**src/rtl/ram_bist_pkg.sv**
```systemverilog
// Shared types and pattern helper for the RAM march-style BIST.
// Optional inverted second pass is enabled by RAM_BIST_INV_PASS_EN.
package ram_bist_pkg;

  localparam int ADDR_W_DEF = 10;
  localparam int DATA_W_DEF = 32;
  localparam int PAT_W      = 8;

  typedef enum logic [2:0] {
    ST_IDLE,
    ST_WRITE,
    ST_READ,
    ST_DRAIN,
    ST_DONE
  } state_e;

  // Low byte of the test word: (2*k) mod 256.
  function automatic logic [PAT_W-1:0] pat_byte(
    input logic [31:0] k
  );
    return PAT_W'(k << 1);
  endfunction

endpackage

```
**src/rtl/ram_bist_chk.sv**
```systemverilog
// Registered expected-data compare with sticky first-fail capture.
// Expected word and address are latched at read issue, compared next cycle.
module ram_bist_chk
  import ram_bist_pkg::*;
#(
  parameter int ADDR_W = ADDR_W_DEF,
  parameter int DATA_W = DATA_W_DEF
) (
  input  logic              clk,
  input  logic              reset,
  input  logic              clr,
  input  logic              issue,
  input  logic [ADDR_W-1:0] issue_addr,
  input  logic [DATA_W-1:0] issue_data,
  input  logic [DATA_W-1:0] rdata,
  output logic              mismatch,
  output logic [ADDR_W-1:0] fail_addr,
  output logic [DATA_W-1:0] fail_data
);

  logic              exp_valid;
  logic              fail_seen;
  logic [ADDR_W-1:0] exp_addr;
  logic [DATA_W-1:0] exp_data;

  // Only the first miscompare of a run is reported.
  assign mismatch = exp_valid && !fail_seen
                 && (rdata != exp_data);

  always_ff @(posedge clk) begin
    if (reset || clr) begin
      exp_valid <= 1'b0;
      fail_seen <= 1'b0;
      exp_addr  <= '0;
      exp_data  <= '0;
      fail_addr <= '0;
      fail_data <= '0;
    end else begin
      exp_valid <= issue;
      exp_addr  <= issue_addr;
      exp_data  <= issue_data;
      if (mismatch) begin
        fail_seen <= 1'b1;
        fail_addr <= exp_addr;
        fail_data <= rdata;
      end
    end
  end

endmodule

```
**src/rtl/ram_bist.sv**
```systemverilog
// RAM BIST: write (2k mod 256) to every word, read back and compare.
// Define RAM_BIST_INV_PASS_EN to add a second pass with inverted data.
module ram_bist
  import ram_bist_pkg::*;
#(
  parameter int ADDR_W = ADDR_W_DEF,
  parameter int DATA_W = DATA_W_DEF
) (
  input  logic              clk,
  input  logic              reset,
  input  logic              start,
  output logic              busy,
  output logic              done,
  output logic              pass,
  output logic [ADDR_W-1:0] fail_addr,
  output logic [DATA_W-1:0] fail_data,
  output logic [ADDR_W-1:0] mem_addr,
  output logic              mem_wr,
  output logic              mem_rd,
  output logic [DATA_W-1:0] mem_wdata,
  input  logic [DATA_W-1:0] mem_rdata
);

  localparam logic [ADDR_W-1:0] LAST = '1;

  state_e            state;
  logic [ADDR_W-1:0] cnt;
  logic [ADDR_W-1:0] cnt_nxt;
  logic              mismatch;
  logic              clr;
  logic [DATA_W-1:0] exp_word;

`ifdef RAM_BIST_INV_PASS_EN
  logic inv;
`else
  localparam logic inv = 1'b0;
`endif

  function automatic logic [DATA_W-1:0] pattern(
    input logic [ADDR_W-1:0] k,
    input logic              iv
  );
    logic [DATA_W-1:0] p;
    p = DATA_W'(pat_byte(32'(k)));
    return iv ? ~p : p;
  endfunction

  assign cnt_nxt  = cnt + ADDR_W'(1);
  assign mem_addr = cnt;
  assign clr      = (state == ST_IDLE) && start;
  assign exp_word = pattern(cnt, inv);

  always_ff @(posedge clk) begin
    if (reset) begin
      state     <= ST_IDLE;
      cnt       <= '0;
      busy      <= 1'b0;
      done      <= 1'b0;
      pass      <= 1'b0;
      mem_wr    <= 1'b0;
      mem_rd    <= 1'b0;
      mem_wdata <= '0;
`ifdef RAM_BIST_INV_PASS_EN
      inv       <= 1'b0;
`endif
    end else begin
      unique case (state)
        ST_IDLE: begin
          if (start) begin
            state     <= ST_WRITE;
            cnt       <= '0;
            busy      <= 1'b1;
            pass      <= 1'b0;
            mem_wr    <= 1'b1;
            mem_wdata <= pattern('0, 1'b0);
`ifdef RAM_BIST_INV_PASS_EN
            inv       <= 1'b0;
`endif
          end
        end
        ST_WRITE: begin
          if (cnt == LAST) begin
            state     <= ST_READ;
            cnt       <= '0;
            mem_wr    <= 1'b0;
            mem_rd    <= 1'b1;
            mem_wdata <= '0;
          end else begin
            cnt       <= cnt_nxt;
            mem_wdata <= pattern(cnt_nxt, inv);
          end
        end
        ST_READ: begin
          if (mismatch) begin
            state  <= ST_DONE;
            cnt    <= '0;
            mem_rd <= 1'b0;
            busy   <= 1'b0;
            done   <= 1'b1;
            pass   <= 1'b0;
          end else if (cnt == LAST) begin
            state  <= ST_DRAIN;
            cnt    <= '0;
            mem_rd <= 1'b0;
          end else begin
            cnt    <= cnt_nxt;
          end
        end
        ST_DRAIN: begin
          if (mismatch) begin
            state <= ST_DONE;
            busy  <= 1'b0;
            done  <= 1'b1;
            pass  <= 1'b0;
`ifdef RAM_BIST_INV_PASS_EN
          end else if (!inv) begin
            state     <= ST_WRITE;
            cnt       <= '0;
            inv       <= 1'b1;
            mem_wr    <= 1'b1;
            mem_wdata <= pattern('0, 1'b1);
`endif
          end else begin
            state <= ST_DONE;
            busy  <= 1'b0;
            done  <= 1'b1;
            pass  <= 1'b1;
          end
        end
        ST_DONE: begin
          state <= ST_IDLE;
          done  <= 1'b0;
        end
        default: begin
          state <= ST_IDLE;
        end
      endcase
    end
  end

  ram_bist_chk #(
    .ADDR_W(ADDR_W),
    .DATA_W(DATA_W)
  ) u_chk (
    .clk       (clk),
    .reset     (reset),
    .clr       (clr),
    .issue     (mem_rd),
    .issue_addr(cnt),
    .issue_data(exp_word),
    .rdata     (mem_rdata),
    .mismatch  (mismatch),
    .fail_addr (fail_addr),
    .fail_data (fail_data)
  );

endmodule

```
**config.mk**
```make
export PLATFORM = ihp-sg13g2
export DESIGN_NAME = ram_bist
export DESIGN_NICKNAME = d
export VERILOG_FILES = /design/src/rtl/ram_bist_pkg.sv /design/src/rtl/ram_bist_chk.sv /design/src/rtl/ram_bist.sv
export SDC_FILE = /design/constraint.sdc
export NUM_CORES = 1
export LEC_CHECK = 0
export BUFFER_PORTS_ARGS = -buffer_cell sg13g2_buf_2
export CAP_MARGIN = 30
export CORE_UTILIZATION = 48
export CTS_CLUSTER_DIAMETER = 30
export DETAILED_ROUTE_END_ITERATION = 8
export GPL_TIMING_DRIVEN = 1
export PLACE_DENSITY = 0.81
export SYNTH_ARGS = -nofsm -noshare
export SYNTH_HDL_FRONTEND = slang
export SYNTH_SLANG_ARGS = --single-unit
export TNS_END_PERCENT = 50
```
**constraint.sdc**
```tcl
create_clock -name clk -period 1.3 [get_ports clk]
set_input_delay 0.39 -clock clk [delete_from_list [all_inputs] [get_ports clk]]
set_output_delay 0.39 -clock clk [all_outputs]
set_load 0.05 [all_outputs]
```
==> summary.txt, run 1 <==
Detailed routing
  • WL Metal4: 866 um
  • Remaining DRCs: 0
  • Metal3 wire len: 6.89 mm
  • WL final: about 17 mm
  • DRT Metal2 WL: 9.30 mm
  • First drt pass iteration count: 4
  • Total number of vias: ~3900
  • Initial DRC count: 216
  • Routed len/inst: 24.4 um
  • Vias/cell: 5.54
  • Antenna Nets Post-Route: 0

Place
  • HPWL Detailed: 13.1 mm
  • Placer Congestion: 0.494
  • Pre-CTS setup slack: -427 ps
  • I/O Buffers: 98

Timing
  • Period utilisation layout: 1.04
  • Worst Clk Skew: 3.59 ps
  • Slew Limit Fails: 0
  • Final setup viols: 8
  • RSZ-0062 raised after global routing: yes
  • Setup TNS: -202 ps
  • Slew headroom: 0.862
  • Final WS setup: -51.4 ps
  • Worst Max-Slew Pin Slew: 346 ps
  • Final min period: 1350 ps
  • Hold_ws: 220 ps
  • Fmax: 740 MHz
  • Max-fanout violation count: 1
  • Final hold vios: 0

Synthesis
  • Avg Cell Area, Syn: 16.8 um2
  • Synth Instances: 421
  • Seq/Total Area, Yosys: 0.546
  • Syn Std Cell Area: 7090 um2
  • Dominant cell type by area after synthesis: dfrbpq_1
  • Ys flop type: dfrbpq_1
  • Number of synthesized register bits: 79
  • Cell variety after synth: 30
  • Largest cells by area after synthesis: dfrbpq_1 (55%), o21ai_1 (7.4%), a21oi_1 (6.8%)
  • Top cell type's share of synthesized area: 0.546
  • Warnings, synthesis: 1

Clocking
  • Num CTS Buffers: 17
  • H-Tree Depth: 4
  • TritonCTS clock tree: done
  • CTS Buffer Depth: 2
  • CTS Hold Bufs: 0
  • Worst-path clk slew: roughly 40 ps
  • Clock latency on the worst-skew pair: 340 ps
  • Root buffer cell: buf_4
  • CTS Sinks: between 70 and 80

Setup path
  • Worst Path Arrival: 1550 ps
  • Worst Setup SP: u_chk.exp_data[1]$_SDFF_PP0_
  • Worst path required time: approximately 1500 ps
  • FF-to-FF path depth: 8
  • R2r startpoint: u_chk.exp_data[1]$_SDFF_PP0_
  • Worst-path fanout max: 8
  • Reg2reg setup slack: -50 ps
  • Critical Path Start Type: flip-flop
  • Critical path class: reg2reg
  • Reg2Reg Capture Point: mem_addr[3]$_SDFFE_PP0P_
  • Critical Path Sink Type: flip-flop

GRT
  • Largest net degree at the start of global routing: 17
  • GRT Util Overall: 0.0905
  • Vias in the first global route: 3822
  • Aggregate global routing overflow: 0
  • Antenna violations before repair: 0
  • Global-route wire length before repair: 25.2 mm

Power and ir drop
  • Leak: between 300 and 400 nW
  • Power density of the placed cells: between 500 and 600 nW/um2
  • Worst vdd ir: 0.00680 V

Finish
  • # nets final: just over 700
  • Share of cells above drive strength 1: 0.255
  • Inserted Diodes: 0
  • Most frequent cells in the layout: buf_2 (113), buf_1 (82), tiehi (79), dfrbpq_1 (74), o21ai_1 (58)
  • Util after Layout: 0.709
  • Leading cell type in the layout, fill and taps excluded: buf_2
  • P&R area growth vs syn: 41.9%

Floorplan
  • Die Y: 157 um
  • Chip width: 157 um
  • Site Rows: 31
  • Die area: 24500 um2
  • Tap cell count: 0
  • Ports: 124
  • Starting density of the core: 0.500
  • Core area: 14200 um2

Worst hold path
  • Hold WC Path Type: in2reg
  • WHS Endpoint: mem_rd$_SDFFE_PP0P_
  • Min-delay src: reset
  • Hold path depth: 2

Status
  • Failing checks: max-fanout violations, negative setup slack
  • Outcome: complete, but fails checks

Run
  • Maxcap violations: 0
power by group:
group          internal, mW  total [mW]  switching, mW
logic                 0.101       0.340          0.239
clock network          1.05        1.71          0.657
registers              3.31        3.32         0.0103
metal layers:
| metal | vias to the layer above | GRT usage | part of all wire |
|---|---|---|---|
| Metal1 | 1976 | - | - |
| Metal2 | 1754 | 0.243 | 0.55 |
| Metal3 | 140 | 0.131 | 0.40 |
| Metal5 | - | 0 | 0 |
| Metal4 | 0 | 0.000187 | 0.051 |
layout make-up:
cell class	count	area, um2
fillers	642	4120
flip-flops and latches	79	3880
multi-input cells	273	2810
repair buffers	202	2070
tie cells	104	755
clock buffers	31	494
inverters	8	43.5
clock inverters	1	5.44
Yosys cell counts, types with 7 or more instances:
cell and n:
nor4_1 13, dfrbpq_1 79, nand3_1 46, nor3_1 8
xnor2_1 9, buf_1 47, nor2_1 24, inv_1 8
nand2_1 11, a22oi_1 7, and2_1 14, a21oi_1 53
o21ai_1 58
repair_timing:
action	4_1_cts	5_1_grt
pin swaps	3	72
endpoints found under the setup margin	56	61
setup buffers	1	5
gates resized for setup	8	42
critical path, cell delays in order, from the launching register on:
cell and delay, ps:
dfrbpq_1 200, xnor2_1 90, nand4_1 200, buf_1 130
nor4_2 170, buf_2 130, nor4_2 40, buf_8 110
nor4_2 130
metrics by stage:
step | area (um2) | power (mW) | cells
finish | 10100 | 5.36 | 698
global route | 10100 | 5.53 | 698
CTS | 9620 | 5.35 | 693
detailed placement | 9060 | 3.65 | 660
global placement | 9060 | 3.65 | 660
floorplan | 7870 | 3.55 | 523
logic make-up after synthesis:
kind of cell / share of synthesized area
xor gates and xnor gates: 0.0266
other: 0.00205
and+or+nand+nor: 0.173
buffers and inverters: 0.0814
muxes: 0.00256
AOI/OAI and AO/OA: 0.168
DFF: 0.546
worst max path at each step:
stage	cells past startpoint	slack, ps	endpoint
finish	8	-50	mem_addr[3]$_SDFFE_PP0P_
global route	10	-130	mem_addr[3]$_SDFFE_PP0P_
CTS	7	-30	mem_addr[9]$_SDFFE_PP0P_
detailed placement	9	-430	u_chk.fail_addr[3]$_SDFFE_PP0P_
global placement	9	-480	u_chk.fail_data[18]$_SDFFE_PP0P_
floorplan	7	-50	u_chk.fail_addr[1]$_SDFFE_PP0P_
sequential cells by signal (all words and copies together) (netlist names), 3 cells and up:
signal,count
mem_addr,10
u_chk.fail_addr,10
u_chk.exp_data,6
mem_wdata,7
state,3
u_chk.fail_data,32
u_chk.exp_addr,4
Note: power is estimated with default switching activity, not from simulation.
==> inputs of run 2 (changes only) <==
--- a/config.mk
+++ b/config.mk
@@ -7,6 +7,7 @@
 export LEC_CHECK = 0
 export BUFFER_PORTS_ARGS = -buffer_cell sg13g2_buf_2
 export CAP_MARGIN = 30
+export CORE_ASPECT_RATIO = 0.6
 export CORE_UTILIZATION = 48
 export CTS_CLUSTER_DIAMETER = 30
 export DETAILED_ROUTE_END_ITERATION = 8
==> constraint.sdc (replaced) <==
create_clock -name clk -period 1.1 [get_ports clk]
set_input_delay 0.33 -clock clk [delete_from_list [all_inputs] [get_ports clk]]
set_output_delay 0.33 -clock clk [all_outputs]
set_load 0.05 [all_outputs]
==> run 2 against run 1 <==
Effect of this change:
- the flow still finishes with violations (max-fanout violations, negative setup slack)
- routed wire length increased by 37%
- clock-buffer cell count decreased by 1
- total power increased by 44%
- largest cell class unchanged
- largest power group unchanged
==> summary.txt, run 2 (synthesis results as in run 1) <==
Status
  • Outcome: complete, but fails checks
  • Failing checks: max-fanout violations, negative setup slack

GRT
  • Vias in the first global route: 4331 (+13%)
  • Global-route wire length before repair: 31.3 mm (+24%)
  • GRT Util Overall: 0.114 (+0.0238)
  • Largest net degree at the start of global routing: 17 (unchanged)
  • Antenna violations before repair: 0 (unchanged)
  • Aggregate global routing overflow: 0 (unchanged)

Place
  • Placed cell area: 9370 um2 (+3.4%)
  • Pre-CTS setup slack: -611 ps (-184 ps)
  • Placer Congestion: 0.493 (-0.20%)
  • # placed instances: 688 (+4.2%)
  • HPWL Detailed: 14.5 mm (+11%)
  • I/O Buffers: 98 (unchanged)

Setup path
  • Worst path required time: 1240 ps (-260 ps)
  • R2r startpoint: u_chk.exp_addr[6]$_SDFF_PP0_
  • Crit path depth: 8 (unchanged)
  • Critical Path Start Type: primary input
  • CP Cell Sequence: buf_2, nor4_2, nand4_1, buf_1, or4_1, buf_8, a21o_1, a221oi_1
  • Worst Path Arrival: 1590 ps (+40 ps)
  • CP endpoint: mem_rd$_SDFFE_PP0P_
  • Crit path buf inv count: 3 (unchanged)
  • Delay-heaviest family, CP: simple AND/OR/NAND/NOR gates
  • Largest stage delay, worst path: 290 ps (+90 ps)
  • FF-to-FF path depth: 8 (unchanged)
  • Worst-path fanout max: 5 (-3)
  • Critical Path Sink Type: flip-flop
  • Critical path class: in2reg
  • Worst Setup SP: mem_rdata[16]
  • Crit-path slowest cell: or4_1
  • Reg2reg setup slack: -340 ps (-290 ps)
  • Reg2Reg Capture Point: mem_rd$_SDFFE_PP0P_

Power and ir drop
  • Logic pwr share: 0.064 (about the same)
  • Clock group share of total power: 0.428 (+0.110)
  • Switching share of power: 0.173 (+0.00444)
  • NetSw: 1.34 mW (+48%)
  • Leak: 309 nW (-5.0%)
  • Sequential Power Share: 0.508 (-0.110)
  • Overall power: 7.73 mW (+44%)
  • P_int: 6.39 mW (+43%)
  • Worst vdd ir: 0.00797 V (+17%)
  • Power density of the placed cells: 703 nW/um2 (+32%)

Detailed routing
  • DRT Metal2 WL: 11.2 mm (+20%)
  • Routed len/inst: 31.9 um (+31%)
  • Antenna Nets Post-Route: 0 (unchanged)
  • First drt pass iteration count: 5 (+1)
  • Remaining DRCs: 0 (unchanged)
  • WL final: 23.4 mm (+37%)
  • Max Used Layer: Metal5
  • Initial DRC count: 637 (+190%)
  • Vias/cell: 6.39 (+15%)
  • Metal3 wire len: 9.46 mm (+37%)
  • WL Metal4: 2.62 mm (+200%)
  • Total number of vias: 4681 (+21%)

Floorplan
  • Site Rows: 24 (-23%)
  • Die Y: 129 um (-18%)
  • Tap cell count: 0 (unchanged)
  • Core area: 14200 um2 (+0.15%)
  • Die area: 24800 um2 (+1.1%)
  • Ports: 124 (unchanged)
  • Starting density of the core: 0.499 (-0.000767)
  • Chip width: 192 um (+23%)

Timing
  • Slew headroom: 0.902 (+0.0399)
  • Final setup viols: 74 (+66)
  • Worst Max-Slew Pin Slew: 246 ps (-100 ps)
  • Final min period: 1450 ps
  • RSZ-0062 raised after global routing: yes
  • Max-fanout violation count: 1 (unchanged)
  • Setup TNS: -15710 ps (-15500 ps)
  • Period utilisation layout: 1.32
  • Final WS setup: -350 ps (-298 ps)
  • Slew Limit Fails: 0 (unchanged)
  • Final hold vios: 0 (unchanged)
  • Worst Clk Skew: 3.37 ps (-0.218 ps)
  • Fmax: 690 MHz

Clocking
  • H-Tree Depth: 4 (unchanged)
  • CTS Hold Bufs: 0 (unchanged)
  • Root buffer cell: buf_8
  • TritonCTS clock tree: done
  • CTS Buffer Depth: 2 (unchanged)
  • Clock latency on the worst-skew pair: 300 ps (-40 ps)
  • Num CTS Buffers: 17 (unchanged)
  • CTS Sinks: 79 (unchanged)
  • Worst-path clk slew: 30 ps (about the same)

Finish
  • Finished Layout Cells: 733 (+5.0%)
  • Share of cells above drive strength 1: 0.288 (+0.0328)
  • P&R area growth vs syn: 55.0%
  • Biggest register: u_chk.fail_data
  • Design Area, Final: 11000 um2 (+9.3%)
  • Largest register FFs: 32 (unchanged)
  • Leading cell type in the layout, fill and taps excluded: buf_2
  • Inserted Diodes: 0 (unchanged)
  • # nets final: 756 (+5.0%)
  • Most frequent cells in the layout: buf_2 (110), buf_1 (99), tiehi (79), dfrbpq_1 (68), o21ai_1 (58)

Run
  • Maxcap violations: 0 (unchanged)

Worst hold path
  • Hold WC Path Type: in2reg
## run 2: how the worst min path moves through the flow
stage | startpoint | end | slack (ps) | depth (start not counted)
after floorplan | u_chk.fail_seen$_SDFFE_PP0P_ | u_chk.fail_seen$_SDFFE_PP0P_ | 270 | 2
after CTS | reset | mem_rd$_SDFFE_PP0P_ | 200 | 2
after global routing | reset | mem_rd$_SDFFE_PP0P_ | 220 | 2
final | reset | mem_rd$_SDFFE_PP0P_ | 240 | 2
after global placement | u_chk.exp_addr[8]$_SDFF_PP0_ | u_chk.fail_addr[8]$_SDFFE_PP0P_ | 280 | 2
after detailed placement | u_chk.exp_addr[8]$_SDFF_PP0_ | u_chk.fail_addr[8]$_SDFFE_PP0P_ | 280 | 2
## run 2: layout make-up
class / instances / area (um2)
Sequential cell: 79 / 3890
Fill cell: 513 / 3210
Multi-Input combinational cell: 273 / 2850
Timing Repair Buffer: 238 / 2600
Clock buffer: 30 / 844
Tie cell: 104 / 755
Inverter: 8 / 43.5
Clock inverter: 1 / 5.44
## run 2: power groups by stage
stage                     registers [mW]  clock network [mW]  logic [mW]
after detailed placement            3.95                   0       0.398
after floorplan                     3.98                   0       0.215
after global placement              3.95                   0       0.390
after CTS                           3.92                3.32       0.439
final                               3.92                3.31       0.495
after global routing                3.92                3.46       0.522
## run 2: through the flow
stage | hold slack, ps | utilization
after floorplan | 270 | -
after global placement | 277 | 0.659
after detailed placement | 277 | 0.660
after CTS | 204 | 0.751
after global routing | 225 | 0.774
final | 235 | 0.774
## run 2: per-layer routing
| layer | global-route usage | up-vias |
|---|---|---|
| Metal5 | 0 | - |
| Metal4 | 0.0111 | 28 |
| Metal1 | - | 2047 |
| Metal2 | 0.291 | 2184 |
| Metal3 | 0.172 | 422 |
## run 2: repair_timing
action / CTS / global route
resized for setup: 53 / 44
setup endpoints to repair: 71 / 77
setup buffers: 8 / 7
pin swaps: 37 / 33
==> inputs of run 3 (changes only) <==
--- a/config.mk
+++ b/config.mk
@@ -7,7 +7,7 @@
 export LEC_CHECK = 0
 export BUFFER_PORTS_ARGS = -buffer_cell sg13g2_buf_2
 export CAP_MARGIN = 30
-export CORE_ASPECT_RATIO = 0.6
+export CORE_ASPECT_RATIO = 1.5
 export CORE_UTILIZATION = 48
 export CTS_CLUSTER_DIAMETER = 30
 export DETAILED_ROUTE_END_ITERATION = 8
==> run 3 against run 2 <==
Effect of this change:
- the run still ends with max-fanout violations, negative setup slack unresolved
- clock-buffer cell count is 1 higher
- sequential share of layout area is 0.21 points lower
- clock power hardly changed
- combinational power is 7.9% lower
- via count is 6.1% lower
- critical path depth stayed put
- first-iteration DRC count is 19% lower
- non-clock buffer count is 4 lower
- critical path type is now reg2reg
- largest cell class unchanged
==> summary.txt, run 3 (synthesis results as in run 1) <==
Status
  • Outcome: complete, but fails checks
  • Failing checks: max-fanout violations, negative setup slack

Setup path
  • Worst Path Arrival: 1640 ps (+50 ps)
  • Worst path required time: 1270 ps (+30 ps)
  • Worst-path fanout max: 5 (unchanged)
  • Critical Path Start Type: flip-flop
  • R2r startpoint: u_chk.exp_data[5]$_SDFF_PP0_
  • Reg2Reg Capture Point: u_chk.fail_addr[6]$_SDFFE_PP0P_
  • FF-to-FF path depth: 8 (unchanged)
  • Reg2reg setup slack: -370 ps (-30 ps)
  • Critical path class: reg2reg
  • Critical Path Sink Type: flip-flop

Finish
  • Share of cells above drive strength 1: 0.267 (-0.0207)
  • # fillers: 578 (+13%)
  • Largest register FFs: 32 (unchanged)
  • Inserted Diodes: 0 (unchanged)
  • Leading cell type in the layout, fill and taps excluded: buf_2
  • Biggest register: u_chk.fail_data
  • Most frequent cells in the layout: buf_2 (108), buf_1 (103), tiehi (79), dfrbpq_1 (70), o21ai_1 (58)
  • P&R area growth vs syn: 55.8%
  • # nets final: 752 (-0.53%)

Floorplan
  • Core area: 14600 um2 (+2.7%)
  • Die area: 24700 um2 (-0.42%)
  • Die Y: 184 um (+42%)
  • Tap cell count: 0 (unchanged)
  • Chip width: 134 um (-30%)
  • Ports: 124 (unchanged)
  • Starting density of the core: 0.486 (-0.0130)
  • Site Rows: 39 (+63%)

Power and ir drop
  • Switching share of power: 0.173 (-0.000762)
  • Logic pwr share: 0.059 (-0.005)
  • Worst vdd ir: 0.00553 V (-31%)
  • Clock group share of total power: 0.433 (+0.005)
  • Leak: 322 nW (+4.2%)
  • Power density of the placed cells: 699 nW/um2 (-0.64%)
  • NetSw: 1.33 mW (-0.57%)
  • P_int: 6.38 mW (about the same)
  • Sequential Power Share: 0.508 (about the same)

Clocking
  • CTS Sinks: 79 (unchanged)
  • Clock latency on the worst-skew pair: 300 ps (about the same)
  • TritonCTS clock tree: done
  • CTS Buffer Depth: 2 (unchanged)
  • H-Tree Depth: 4 (unchanged)
  • Root buffer cell: buf_8
  • Num CTS Buffers: 17 (unchanged)
  • Worst-path clk slew: 30 ps (about the same)

Detailed routing
  • WL Metal4: 1.84 mm (-30%)
  • WL final: 20.9 mm (-11%)
  • Remaining DRCs: 0 (unchanged)
  • Vias/cell: 6.02 (-5.7%)
  • First drt pass iteration count: 4 (-1)
  • Metal3 wire len: 7.35 mm (-22%)
  • Antenna Nets Post-Route: 0 (unchanged)
  • Total number of vias: 4397 (-6.1%)
  • Initial DRC count: 516 (-19%)
  • Max Used Layer: Metal5
  • DRT Metal2 WL: 11.7 mm (+4.8%)
  • Routed len/inst: 28.7 um (-10%)

GRT
  • GRT Util Overall: 0.106 (-0.00802)
  • Aggregate global routing overflow: 0 (unchanged)
  • Global-route wire length before repair: 28.7 mm (-8.4%)
  • Antenna violations before repair: 0 (unchanged)
  • Vias in the first global route: 4082 (-5.7%)
  • Largest net degree at the start of global routing: 17 (unchanged)

Worst hold path
  • Hold WC Path Type: in2reg
  • Min-delay src: reset
  • WHS Endpoint: mem_rd$_SDFFE_PP0P_
  • Hold path depth: 2 (unchanged)

Place
  • Pre-CTS setup slack: -747 ps (-136 ps)
  • I/O Buffers: 98 (unchanged)
  • Placer Congestion: 0.516 (+4.7%)
  • HPWL Detailed: 13.8 mm (-4.3%)

Timing
  • Slew headroom: 0.809 (-0.0932)
  • Worst Max-Slew Pin Slew: 480 ps (+234 ps)
  • Fmax: 681 MHz (-1.2%)
  • Final WS setup: -367 ps (-18.0 ps)
  • Final min period: 1470 ps (+18.0 ps)
  • Final setup viols: 60 (-19%)
  • Slew Limit Fails: 0 (unchanged)
  • RSZ-0062 raised after global routing: yes
  • Hold_ws: 214 ps (-21.6 ps)
  • Worst Clk Skew: 9.33 ps (+5.96 ps)
  • Period utilisation layout: 1.33 (+0.0163)
  • Final hold vios: 0 (unchanged)
  • Max-fanout violation count: 1 (unchanged)

Run
  • Maxcap violations: 0 (unchanged)
==> run 3: cell count changes in the layout (fill, tap and decap cells not counted), moves of 4 or more <==
cell     change
buf_4        -9
buf_16       +6
a21oi_1      +5
a21oi_2      -5
buf_1        +4
==> run 3: critical path, stage by stage (launching register included) <==
cell	delay [ps]
dfrbpq_1	210
xnor2_1	110
nand4_1	220
buf_2	150
or4_1	270
buf_8	130
buf_1	80
nand3_1	70
a21oi_1	100
==> run 3: timing repair <==
item	CTS	global route
hold buffers	0	0
hold endpoints to repair	0	0
resized for setup	56	38
gates cloned	0	0
setup endpoints to repair	73	76
pin swaps	53	56
setup buffers	9	3
==> run 3: power by group through the flow <==
stage / sequential (mW) / clock, mW / combinational (mW)
finish: 3.92 / 3.34 / 0.456
global route: 3.92 / 3.49 / 0.492
CTS: 3.92 / 3.33 / 0.412
detailed placement: 3.95 / 0 / 0.392
global placement: 3.95 / 0 / 0.384
floorplan: 3.98 / 0 / 0.215
==> run 3: area by class of cell <==
| class | instances | area (um2) | share of cell area |
|---|---|---|---|
| tie | 104 | 755 | 0.0684 |
| sequential | 79 | 3890 | 0.352 |
| multi-input combinational | 273 | 2800 | 0.254 |
| clock buffer | 31 | 851 | 0.0771 |
| timing repair buffer | 234 | 2700 | 0.244 |
| inverter | 8 | 43.5 | 0.00394 |
| clock inverter | 1 | 5.44 | 0.000493 |
==> run 3: worst max-delay path by stage <==
stage / end / cells after the start / start / slack [ps]
after floorplan: u_chk.fail_addr[1]$_SDFFE_PP0P_ / 7 / mem_rdata[0] / -190
after global placement: u_chk.fail_data[10]$_SDFFE_PP0P_ / 8 / mem_rdata[11] / -550
after detailed placement: u_chk.fail_addr[6]$_SDFFE_PP0P_ / 9 / mem_rdata[11] / -750
after CTS: u_chk.fail_addr[6]$_SDFFE_PP0P_ / 8 / u_chk.exp_addr[6]$_SDFF_PP0_ / -210
after global routing: u_chk.fail_addr[6]$_SDFFE_PP0P_ / 8 / u_chk.exp_data[5]$_SDFF_PP0_ / -470
final: u_chk.fail_addr[6]$_SDFFE_PP0P_ / 8 / u_chk.exp_data[5]$_SDFF_PP0_ / -370
==> run 3: layer usage <==
layer,vias up,global-route usage
Metal1,2036,-
Metal4,2,0.00993
Metal2,2099,0.309
Metal3,260,0.128
Metal5,-,0
==> run 3: per-stage QoR <==
step,util,area [um2],std cells,TNS (ps),total power [mW]
floorplan,-,7880,523,-9950,4.19
global placement,0.642,9350,686,-30750,4.34
detailed placement,0.642,9360,687,-33830,4.35
CTS,0.733,10700,727,-10460,7.66
global route,0.757,11000,730,-22400,7.90
finish,0.757,11000,730,-17780,7.72
